===== config.mk =====
export PLATFORM = asap7
export DESIGN_NAME = instr_fetch_arbiter
export DESIGN_NICKNAME = d
export VERILOG_FILES = /design/src/rtl/instr_fetch_arbiter_pkg.sv /design/src/rtl/instr_fetch_arbiter_tag_fifo.sv /design/src/rtl/instr_fetch_arbiter.sv
export SDC_FILE = /design/constraint.sdc
export NUM_CORES = 1
export LEC_CHECK = 0
export BUFFER_PORTS_ARGS = -buffer_cell BUFx2_ASAP7_75t_R
export CELL_PAD_IN_SITES_DETAIL_PLACEMENT = 1
export CELL_PAD_IN_SITES_GLOBAL_PLACEMENT = 1
export CORE_MARGIN = 1
export CORE_UTILIZATION = 32
export CORNER = WC
export CTS_BUF_LIST = BUFx4_ASAP7_75t_R
export DETAILED_ROUTE_END_ITERATION = 8
export GPL_TIMING_DRIVEN = 1
export PLACE_DENSITY = 0.84
export SKIP_LAST_GASP = 1
export SYNTH_ARGS = -nofsm -noshare
export SYNTH_HDL_FRONTEND = slang
export SYNTH_SLANG_ARGS = --single-unit

===== constraint.sdc =====
# times in ps, capacitances in fF
create_clock -name clk_i -period 550 [get_ports clk_i]
set_clock_uncertainty 5 [all_clocks]
set_input_delay 165 -clock clk_i [delete_from_list [all_inputs] [get_ports clk_i]]
set_output_delay 165 -clock clk_i [all_outputs]
set_load 0.5 [all_outputs]

===== src/rtl/instr_fetch_arbiter_pkg.sv =====
// Shared definitions for the instruction-fetch arbiter: channel ID sizing and
// the registered response packet routed back to a core.
package instr_fetch_arbiter_pkg;

  localparam int MAX_CORES  = 16;
  localparam int MAX_ID_W   = 4;
  localparam int MAX_DATA_W = 64;

  // Channel ID width for n cores; a single core still gets a 1-bit ID.
  function automatic int id_width(input int n);
    return (n <= 2) ? 1 : $clog2(n);
  endfunction

  typedef struct packed {
    logic [MAX_ID_W-1:0]   id;
    logic [MAX_DATA_W-1:0] data;
  } rsp_pkt_t;

endpackage


===== src/rtl/instr_fetch_arbiter_tag_fifo.sv =====
// In-order FIFO of channel IDs for memory requests still awaiting a response.
// Depth must be a power of two so the pointers wrap naturally.
module tag_fifo #(
  parameter int width_p = 1,
  parameter int depth_p = 4
) (
  input  logic                     clk_i,
  input  logic                     reset_i,
  input  logic                     push_i,
  input  logic [width_p-1:0]       data_i,
  input  logic                     pop_i,
  output logic [width_p-1:0]       data_o,
  output logic                     full_o,
  output logic                     empty_o,
  output logic [$clog2(depth_p):0] count_o
);

  localparam int PtrW = $clog2(depth_p);

  logic [width_p-1:0] r_mem [depth_p];
  logic [PtrW-1:0]    r_wr_ptr;
  logic [PtrW-1:0]    r_rd_ptr;
  logic [PtrW:0]      r_count;
  logic               w_push;
  logic               w_pop;

  assign full_o  = (r_count == (PtrW+1)'(depth_p));
  assign empty_o = (r_count == '0);
  assign count_o = r_count;
  assign data_o  = r_mem[r_rd_ptr];
  assign w_push  = push_i & ~full_o;
  assign w_pop   = pop_i & ~empty_o;

  always_ff @(posedge clk_i) begin
    if (reset_i) begin
      r_wr_ptr <= '0;
      r_rd_ptr <= '0;
      r_count  <= '0;
    end else begin
      if (w_push) r_wr_ptr <= r_wr_ptr + PtrW'(1);
      if (w_pop)  r_rd_ptr <= r_rd_ptr + PtrW'(1);
      case ({w_push, w_pop})
        2'b10:   r_count <= r_count + (PtrW+1)'(1);
        2'b01:   r_count <= r_count - (PtrW+1)'(1);
        default: r_count <= r_count;
      endcase
    end
  end

  always_ff @(posedge clk_i) begin
    if (w_push) r_mem[r_wr_ptr] <= data_i;
  end

endmodule


===== src/rtl/instr_fetch_arbiter.sv =====
// Round-robin arbiter sharing one in-order instruction memory between cores,
// with a tag FIFO that routes each response back to the requesting core.
module instr_fetch_arbiter
  import instr_fetch_arbiter_pkg::*;
#(
  parameter int num_cores_p       = 2,
  parameter int max_outstanding_p = 4,
  parameter int data_width_p      = 32
) (
  input  logic                                      clk_i,
  input  logic                                      reset_i,
  input  logic [num_cores_p-1:0]                    core_valid_i,
  output logic [num_cores_p-1:0]                    core_ready_o,
  input  logic [num_cores_p-1:0][31:0]              core_addr_i,
  output logic [num_cores_p-1:0]                    core_valid_o,
  output logic [num_cores_p-1:0][data_width_p-1:0]  core_rdata_o,
  output logic                                      mem_valid_o,
  input  logic                                      mem_ready_i,
  output logic [31:0]                               mem_addr_o,
  input  logic                                      mem_valid_i,
  input  logic [data_width_p-1:0]                   mem_rdata_i,
  output logic [$clog2(max_outstanding_p):0]        outstanding_o,
  output logic                                      err_o
);

  localparam int IdW = id_width(num_cores_p);

  logic [IdW-1:0] r_rr_ptr;
  logic           r_locked;
  logic [IdW-1:0] r_lock_id;
  logic           r_err;
  logic           r_rsp_valid;
  rsp_pkt_t       r_rsp;

  logic [IdW-1:0] w_hi_id, w_lo_id, w_pick, w_grant, w_rr_next, w_head;
  logic           w_hi_found, w_lo_found;
  logic           w_full, w_empty, w_hs, w_pop;

  // Lowest requester at or above rr_ptr wins; otherwise the lowest below it.
  always_comb begin
    w_hi_id    = '0;
    w_lo_id    = '0;
    w_hi_found = 1'b0;
    w_lo_found = 1'b0;
    for (int c = num_cores_p - 1; c >= 0; c--) begin
      if (core_valid_i[c]) begin
        if (IdW'(c) >= r_rr_ptr) begin
          w_hi_id    = IdW'(c);
          w_hi_found = 1'b1;
        end else begin
          w_lo_id    = IdW'(c);
          w_lo_found = 1'b1;
        end
      end
    end
    w_pick = w_hi_found ? w_hi_id : (w_lo_found ? w_lo_id : r_rr_ptr);
  end

  // Handshakes: a memory request transfers when mem_valid_o & mem_ready_i in
  // the same cycle, and that is the same cycle core_valid_i & core_ready_o of
  // the granted channel. Once valid is offered without ready the grant is
  // locked until the transfer; responses are strobes with no back-pressure.
  assign w_grant     = r_locked ? r_lock_id : w_pick;
  assign mem_valid_o = ~reset_i & (r_locked | (|core_valid_i)) & ~w_full;
  assign w_hs        = mem_valid_o & mem_ready_i;
  assign w_rr_next   = (w_grant == IdW'(num_cores_p - 1)) ? '0 : w_grant + IdW'(1);
  assign w_pop       = mem_valid_i & ~w_empty;
  assign err_o       = r_err;

  always_comb begin
    mem_addr_o   = '0;
    core_ready_o = '0;
    for (int c = 0; c < num_cores_p; c++) begin
      if (IdW'(c) == w_grant) begin
        mem_addr_o      = core_addr_i[c];
        core_ready_o[c] = mem_ready_i & ~w_full & ~reset_i;
      end
    end
  end

  always_comb begin
    for (int c = 0; c < num_cores_p; c++) begin
      core_valid_o[c] = r_rsp_valid & (r_rsp.id == MAX_ID_W'(c));
      core_rdata_o[c] = data_width_p'(r_rsp.data);
    end
  end

  always_ff @(posedge clk_i) begin
    if (reset_i) begin
      r_rr_ptr    <= '0;
      r_locked    <= 1'b0;
      r_lock_id   <= '0;
      r_err       <= 1'b0;
      r_rsp_valid <= 1'b0;
    end else begin
      if (w_hs) r_rr_ptr <= w_rr_next;
      r_locked    <= mem_valid_o & ~mem_ready_i;
      r_lock_id   <= w_grant;
      r_rsp_valid <= w_pop;
      if (mem_valid_i & w_empty) r_err <= 1'b1;
    end
  end

  always_ff @(posedge clk_i) begin
    if (w_pop) begin
      r_rsp.id   <= MAX_ID_W'(w_head);
      r_rsp.data <= MAX_DATA_W'(mem_rdata_i);
    end
  end

  tag_fifo #(
    .width_p (IdW),
    .depth_p (max_outstanding_p)
  ) u_tag_fifo (
    .clk_i   (clk_i),
    .reset_i (reset_i),
    .push_i  (w_hs),
    .data_i  (w_grant),
    .pop_i   (w_pop),
    .data_o  (w_head),
    .full_o  (w_full),
    .empty_o (w_empty),
    .count_o (outstanding_o)
  );

endmodule


==> impl_metrics.yaml, run 1 <==
worst_hold_path:
  timing.hold.worst_path_depth: 1
  timing.hold.worst.class: "reg -> reg"
  hold_path_origin: "u_tag_fifo.r_mem[3]$_DFFE_PP_"
  min_delay_worst_endpoint: "u_tag_fifo.r_mem[3]$_DFFE_PP_"
detailed_routing:
  avgViaCountPerCell: 5.87
  routed-via-count: 3540
  detail_route.wirelength.m2_um: 422
  m3WireLength_um: 453
  routed_wirelength_um: 1160
  drt-pass1-iter-count: 2
  detailed_router_s_first_iteration_violation_count: 60
  number_of_remaining_drc_errors: 0
  postRouteAntennaNets: 0
  wl_per_cell_um: 1.92
  detailroute.wirelength.m4_um: 233
  top_layer: "M5"
synthesis:
  mapped_cells: 378
  synth.avg_cell_area_sq_um: 0.109
  syn_nets: 480
  synth_sequential_area_ratio_pct: 34.6
  syn_area_sq_um: 41.3
  synth.distinct_cells: 25
  synthesis.yosys.warnings: 1
  ys_ff_latch: 49
floorplan:
  floorplan.die_area_sq_um: 179
  io_pins: 207
  die_height_um: 13.4
  initial_utilization_pct: 33.1
  die_width_um: 13.4
  core_area_sq_um: 125
  rows: 41
worst_setup_path:
  endpoint_kind: "output pin"
  critical-path-top-delay-family: "buffers and inverters"
  critical_path.reg2reg.endpoint: "u_tag_fifo.count_o[1]$_SDFFE_PP0P_"
  rr_worst_depth: 5
  timing.critical_path.from_type: "input port"
  critPathRequiredTime_ps: 380
  ff2ff_setup_slack_ps: 93
  worstPathCellList: "BUFx2 -> INVx2 -> MAJx2 -> AOI21x1 -> BUFx6f -> AND2x2 -> AO21x1 -> BUFx2"
  timing.critical_path.arrival_ps: 407
  crit_path_top_delay_cell: "BUFx6f_ASAP7_75t_R"
  crit_buf_inv: 4
  cp_slowest_stage_delay_ps: 44
  critical_path_class: "in -> out"
  startpoint_of_the_worst_register_to_register_path: "u_tag_fifo.count_o[2]$_SDFFE_PP0P_"
  path_common_cell: "BUFx2_ASAP7_75t_R"
  critPathMaxFanout: 16
pwr:
  p_total_mw: 0.408
  power.sequential.fraction_pct: 38.7
  power-per-cell-area_nw_per_um2: 7500
  vdd_drop_max_mv: 3.43
  power_frac_clock_pct: 10.6
  power_frac_comb_pct: 50.7
  power_switching_mw: 0.133
  switching_share_pct: 32.5
  intPower_mw: 0.275
  power.leakage_nw: 667
sta:
  final_period_minus_worst_setup_slack_ps: 577
  finalSetupViolations: 33
  rsz0062_at_grt: "true"
  timing.max_slew.rel_slack_pct: 55.4
  layout_setup_ws_ps: -27.3
  fin_crit_sh_pct: 105
  hold_viol_final: 0
  final_max_slew_viol_count: 0
  fmaxAchievable_mhz: 1730
  tightestPinTransition_ps: 143
clock_network:
  postCtsHoldBufs: 0
  clkSinkCount: 49
  cts_tree: "built"
  cts-root-to-sink-buffers: 2
  worstSkewPairLatency_ps: 84
  ctsRootBufferMaster: "BUFx4_ASAP7_75t_R"
  tritoncts.num_buffers: 5
  clkTransAtPathRegs_ps: 43
  clock_tree.htree_level_count: 2
finish:
  final_cell_mix: "214 x BUFx2_ASAP7_75t_R, 71 x AO21x1_ASAP7_75t_R, 48 x DFFHQNx1_ASAP7_75t_R, 46 x INVx1_ASAP7_75t_R, 44 x AND2x2_ASAP7_75t_R"
  multi_input_area_sq_um: 18.4
  final_cells: 603
  layout-drive-gt1-share_pct: 56.4
  layout.filler_cells: 930
  layout_commonest_cell: "BUFx2_ASAP7_75t_R"
  nets: 622
  area.sequential_sq_um: 14.3
  area.growth.synth_to_final_pct: 31.7
  num_antenna_cells: 0
placed_design:
  place.detailed.hpwl_um: 969
  placement.io_buffers: 206
  post-place-ws_ps: -28.3
  place.detailed.instances: 592
  finalWeightedCongestion: 0.616
grt:
  global_route.overflow_total: 0
  number_of_global_route_vias_before_repair: 3691
  grt_max_degree: 39
  grt_first_pass_wirelength_um: 1790
  grt_usage_pct: 7.79
run_status:
  run_status: "complete, but fails checks"
  violations: "setup timing"
flow_run:
  max-cap-violations: 0
## power groups by stage
stage	clock network, mW	logic, mW	registers [mW]
global placement	0	0.205	0.161
CTS	0.0445	0.211	0.158
detailed placement	0	0.209	0.162
floorplan	0	0.176	0.157
finish	0.0433	0.207	0.158
global route	0.0469	0.221	0.160
## kinds of logic (layout without fill, tap and decap cells)
family | after synthesis | count (layout) | synth area share, %
AOI/OAI and AO/OA | 86 | 86 | 19.4
xor gates and xnor gates | 4 | 4 | 1.59
adders and majority gates | 1 | 1 | 0.317
buffers and inverters | 134 | 277 | 21.1
DFF | 49 | 49 | 34.6
and+or+nand+nor | 104 | 104 | 23.0
## worst max-delay path by stage
stage | start | endpoint | slack, ps | depth (start not counted)
6_report | core_valid_i[1] | mem_addr_o[18] | -27 | 8
3_5_place_dp | core_valid_i[1] | mem_addr_o[2] | -28 | 8
3_3_place_gp | core_valid_i[1] | mem_addr_o[8] | -26 | 8
5_1_grt | r_locked$_SDFF_PP0_ | mem_addr_o[24] | -40 | 7
2_1_floorplan | core_valid_i[1] | mem_addr_o[2] | 3 | 6
4_1_cts | core_valid_i[1] | mem_addr_o[2] | -27 | 8
## sequential cells by signal (all words and copies together), names as in the netlist
name,cells
u_tag_fifo.r_rd_ptr,2
core_rdata_o,32
r_locked,1
u_tag_fifo.r_wr_ptr,2
r_rsp,1
r_lock_id,1
r_rr_ptr,1
err_o,1
u_tag_fifo.r_mem,4
u_tag_fifo.count_o,3
r_rsp_valid,1
## cell usage after synthesis
master	instances	area share, %
MAJx2_ASAP7_75t_R	1	0.32
BUFx6f_ASAP7_75t_R	4	1.4
AOI21x1_ASAP7_75t_R	3	0.85
AND4x1_ASAP7_75t_R	6	1.5
NAND2x1_ASAP7_75t_R	5	1.1
DFFHQNx1_ASAP7_75t_R	49	35
OA21x2_ASAP7_75t_R	3	0.74
OR4x1_ASAP7_75t_R	1	0.25
OR3x1_ASAP7_75t_R	4	0.85
OAI21x1_ASAP7_75t_R	1	0.28
AND3x1_ASAP7_75t_R	35	7.4
AND2x2_ASAP7_75t_R	44	9.3
BUFx2_ASAP7_75t_R	82	14
OR2x2_ASAP7_75t_R	2	0.42
BUFx3_ASAP7_75t_R	1	0.21
NAND3x2_ASAP7_75t_R	1	0.71
AOI211x1_ASAP7_75t_R	1	0.42
INVx1_ASAP7_75t_R	47	5.0
XNOR2x2_ASAP7_75t_R	3	1.2
OA211x2_ASAP7_75t_R	5	1.4
XNOR2x1_ASAP7_75t_R	1	0.42
AOI221x1_ASAP7_75t_R	1	0.49
NOR2x1_ASAP7_75t_R	4	0.85
NAND2x2_ASAP7_75t_R	2	0.71
AO21x1_ASAP7_75t_R	72	15
## metal layers
metal  vias up  global-route usage, %
M7           -                      0
M6           0                      0
M5           0                   2.39
M4          56                   7.74
M3         303                   13.6
M2        1751                   15.1
M1        1430                      -
## what timing repair did
item | 4_1_cts | 5_1_grt
resized for setup | 5 | 0
setup buffers | 2 | 1
endpoints found under the hold margin | 0 | 0
cloned | 0 | 0
endpoints found under the setup margin | 34 | 34
pin swaps | 1 | 0
## final cells by class
cell class	instances	share of cell area [%]
Inverter	47	3.80
Sequential cell	49	26.3
Clock buffer	5	0.938
Timing Repair Buffer	222	30.4
Clock inverter	3	0.482
Multi-Input combinational cell	195	33.7
Tap cell	82	4.39
## through the flow
| step | utilization [%] | hold slack (ps) | setup TNS, ps | area [sq um] |
|---|---|---|---|---|
| 6_report | 43.6 | 73.6 | -776 | 54.4 |
| 5_1_grt | 43.6 | 78.9 | -1277 | 54.4 |
| 4_1_cts | 43.5 | 74.7 | -807 | 54.4 |
| 3_3_place_gp | 42.7 | 75.4 | -827 | 53.4 |
| 3_5_place_dp | 42.7 | 74.9 | -884 | 53.4 |
| 2_1_floorplan | - | 70.7 | 0 | 41.3 |
## worst reg2reg max path, delay by kind of cell, from the launching register on
kind | cells | stage delay (ps)
AND/OR/NAND/NOR | 2 | 149
flip-flops | 1 | 129
buffers and inverters | 1 | 97
AO/OA/AOI/OAI | 2 | 60
(Power assumes the default switching activity.)
==> inputs of run 2 (changes only) <==
--- a/config.mk
+++ b/config.mk
@@ -13,9 +13,9 @@
 export CORNER = WC
 export CTS_BUF_LIST = BUFx4_ASAP7_75t_R
 export DETAILED_ROUTE_END_ITERATION = 8
+export GPL_ROUTABILITY_DRIVEN = 0
 export GPL_TIMING_DRIVEN = 1
 export PLACE_DENSITY = 0.84
-export SKIP_LAST_GASP = 1
 export SYNTH_ARGS = -nofsm -noshare
 export SYNTH_HDL_FRONTEND = slang
 export SYNTH_SLANG_ARGS = --single-unit
==> run 2 against run 1 <==
  * The run still ends with setup timing unresolved
  * Core utilization unchanged
  * Sequential power about the same
  * Hold slack about the same
  * Sequential share of layout area unchanged
  * Count of clock-buffer cells in the layout unchanged
  * Clock power about the same
  * Non-clock buffer count unchanged
  * Register-to-register slack about the same
  * First-iteration DRC count decreased by 6.7%
  * Fmax unchanged
  * Setup slack about the same
  * Critical path type unchanged
==> impl_metrics.yaml, run 2 (synthesis gave the netlist of run 1 again) <==
detailed_routing:
  wl_per_cell_um: 1.92
  routed-via-count: 3539
  avgViaCountPerCell: 5.87
  routed_wirelength_um: 1160
  drt-pass1-iter-count: 2
  postRouteAntennaNets: 0
  detailed_router_s_first_iteration_violation_count: 56
  number_of_remaining_drc_errors: 0
grt:
  grt_first_pass_wirelength_um: 1790
  global_route.overflow_total: 0
  grt-busiest-layer: "M2"
  globalRoutem2Util_pct: 15.1
  grt_util_m3_pct: 13.6
  grt_usage_pct: 7.79
  number_of_global_route_vias_before_repair: 3691
  grt_max_degree: 39
  global_route.usage.m4_pct: 7.74
clock_network:
  clkSinkCount: 49
  clkTransAtPathRegs_ps: 43
  cts-root-to-sink-buffers: 2
  cts_tree: "built"
  postCtsHoldBufs: 0
  tritoncts.num_buffers: 5
  worstSkewPairLatency_ps: 84
  clock_tree.htree_level_count: 2
  ctsRootBufferMaster: "BUFx4_ASAP7_75t_R"
worst_setup_path:
  endpoint_kind: "output pin"
  timing.critical_path.arrival_ps: 407
  critPathMaxFanout: 16
  ff2ff_setup_slack_ps: 93
  timing.critical_path.from_type: "input port"
  critPathRequiredTime_ps: 380
  critical_path_class: "in -> out"
finish:
  final_cell_mix: "214 x BUFx2_ASAP7_75t_R, 71 x AO21x1_ASAP7_75t_R, 48 x DFFHQNx1_ASAP7_75t_R, 46 x INVx1_ASAP7_75t_R, 44 x AND2x2_ASAP7_75t_R"
  nets: 622
  postLayoutCoreUtil_pct: 43.6
  final_design_area_no_fill_sq_um: 54.4
  layout-drive-gt1-share_pct: 56.4
  area.growth.synth_to_final_pct: 31.7
  num_antenna_cells: 0
  largest_register_ff_count: 32
  layout_commonest_cell: "BUFx2_ASAP7_75t_R"
  final_cells: 603
sta:
  final_period_minus_worst_setup_slack_ps: 577
  fmaxAchievable_mhz: 1730
  sum_of_negative_setup_slack_ps: -776
  hold_viol_final: 0
  fin_crit_sh_pct: 105
  final_max_slew_viol_count: 0
  tightestPinTransition_ps: 143
  timing.max_slew.rel_slack_pct: 55.4
  rsz0062_at_grt: "true"
  finalSetupViolations: 33
  layout_setup_ws_ps: -27.3
flow_run:
  max-cap-violations: 0
placed_design:
  place.detailed.instances: 592
  dpl-instance-area_sq_um: 53.4
  place.detailed.hpwl_um: 969
  post-place-ws_ps: -28.3
  placement.io_buffers: 206
floorplan:
  core_area_sq_um: 125
  floorplan.die_area_sq_um: 179
  io_pins: 207
  die_height_um: 13.4
  rows: 41
  initial_utilization_pct: 33.1
  die_width_um: 13.4
worst_hold_path:
  timing.hold.worst.class: "reg -> reg"
run_status:
  run_status: "complete, but fails checks"
  violations: "setup timing"
pwr:
  vdd_drop_max_mv: 3.43
  power.leakage_nw: 667
  power-per-cell-area_nw_per_um2: 7500
==> run 2: cell counts in the layout (fill, tap and decap cells not counted) <==
No cell type changed its count.
==> run 2: area by class of cell <==
type / instances / area (sq um)
Multi-Input combinational cell: 195 / 18.4
Fill cell: 930 / 70.5
Timing Repair Buffer: 222 / 16.5
Inverter: 47 / 2.07
Clock inverter: 3 / 0.262
Clock buffer: 5 / 0.510
Tap cell: 82 / 2.39
Sequential cell: 49 / 14.3
==> run 2: worst paths after layout <==
| path | startpoint | end | cells past startpoint |
|---|---|---|---|
| setup / recovery | core_valid_i[1] | mem_addr_o[18] | 8 |
| hold / removal | u_tag_fifo.r_mem[3]$_DFFE_PP_ | u_tag_fifo.r_mem[3]$_DFFE_PP_ | 1 |
| setup reg to reg | u_tag_fifo.count_o[2]$_SDFFE_PP0P_ | u_tag_fifo.count_o[1]$_SDFFE_PP0P_ | 5 |
| hold reg to reg | u_tag_fifo.r_mem[3]$_DFFE_PP_ | u_tag_fifo.r_mem[3]$_DFFE_PP_ | 1 |
==> run 2: power by group <==
part	internal [mW]	switching, mW
combinational	0.117	0.0895
sequential	0.143	0.0150
clock	0.0152	0.0280
total	0.275	0.133
==> run 2: repair_timing <==
| action | 4_1_cts | 5_1_grt |
|---|---|---|
| setup buffers | 2 | 1 |
| endpoints found under the setup margin | 34 | 34 |
| pin swaps | 1 | 0 |
| resized for setup | 5 | 0 |
==> run 2: worst max-delay path, cell delays in order <==
cell and delay (ps):
BUFx2_ASAP7_75t_R 24, INVx2_ASAP7_75t_R 11, MAJx2_ASAP7_75t_R 43, AOI21x1_ASAP7_75t_R 34, BUFx6f_ASAP7_75t_R 44, AND2x2_ASAP7_75t_R 34, AO21x1_ASAP7_75t_R 23, BUFx2_ASAP7_75t_R 26
==> run 2: per-stage QoR <==
step	power, mW	hold slack (ps)
floorplan	0.333	70.7
global placement	0.366	75.4
detailed placement	0.371	74.9
CTS	0.413	74.7
global route	0.428	78.9
finish	0.408	73.6
==> run 2: metal layers <==
metal | wire length (um) | vias up
M6 | 0 | 0
M2 | 422 | 1750
M7 | 0 | -
M3 | 453 | 303
M4 | 233 | 56
M1 | - | 1430
M5 | 45 | 0
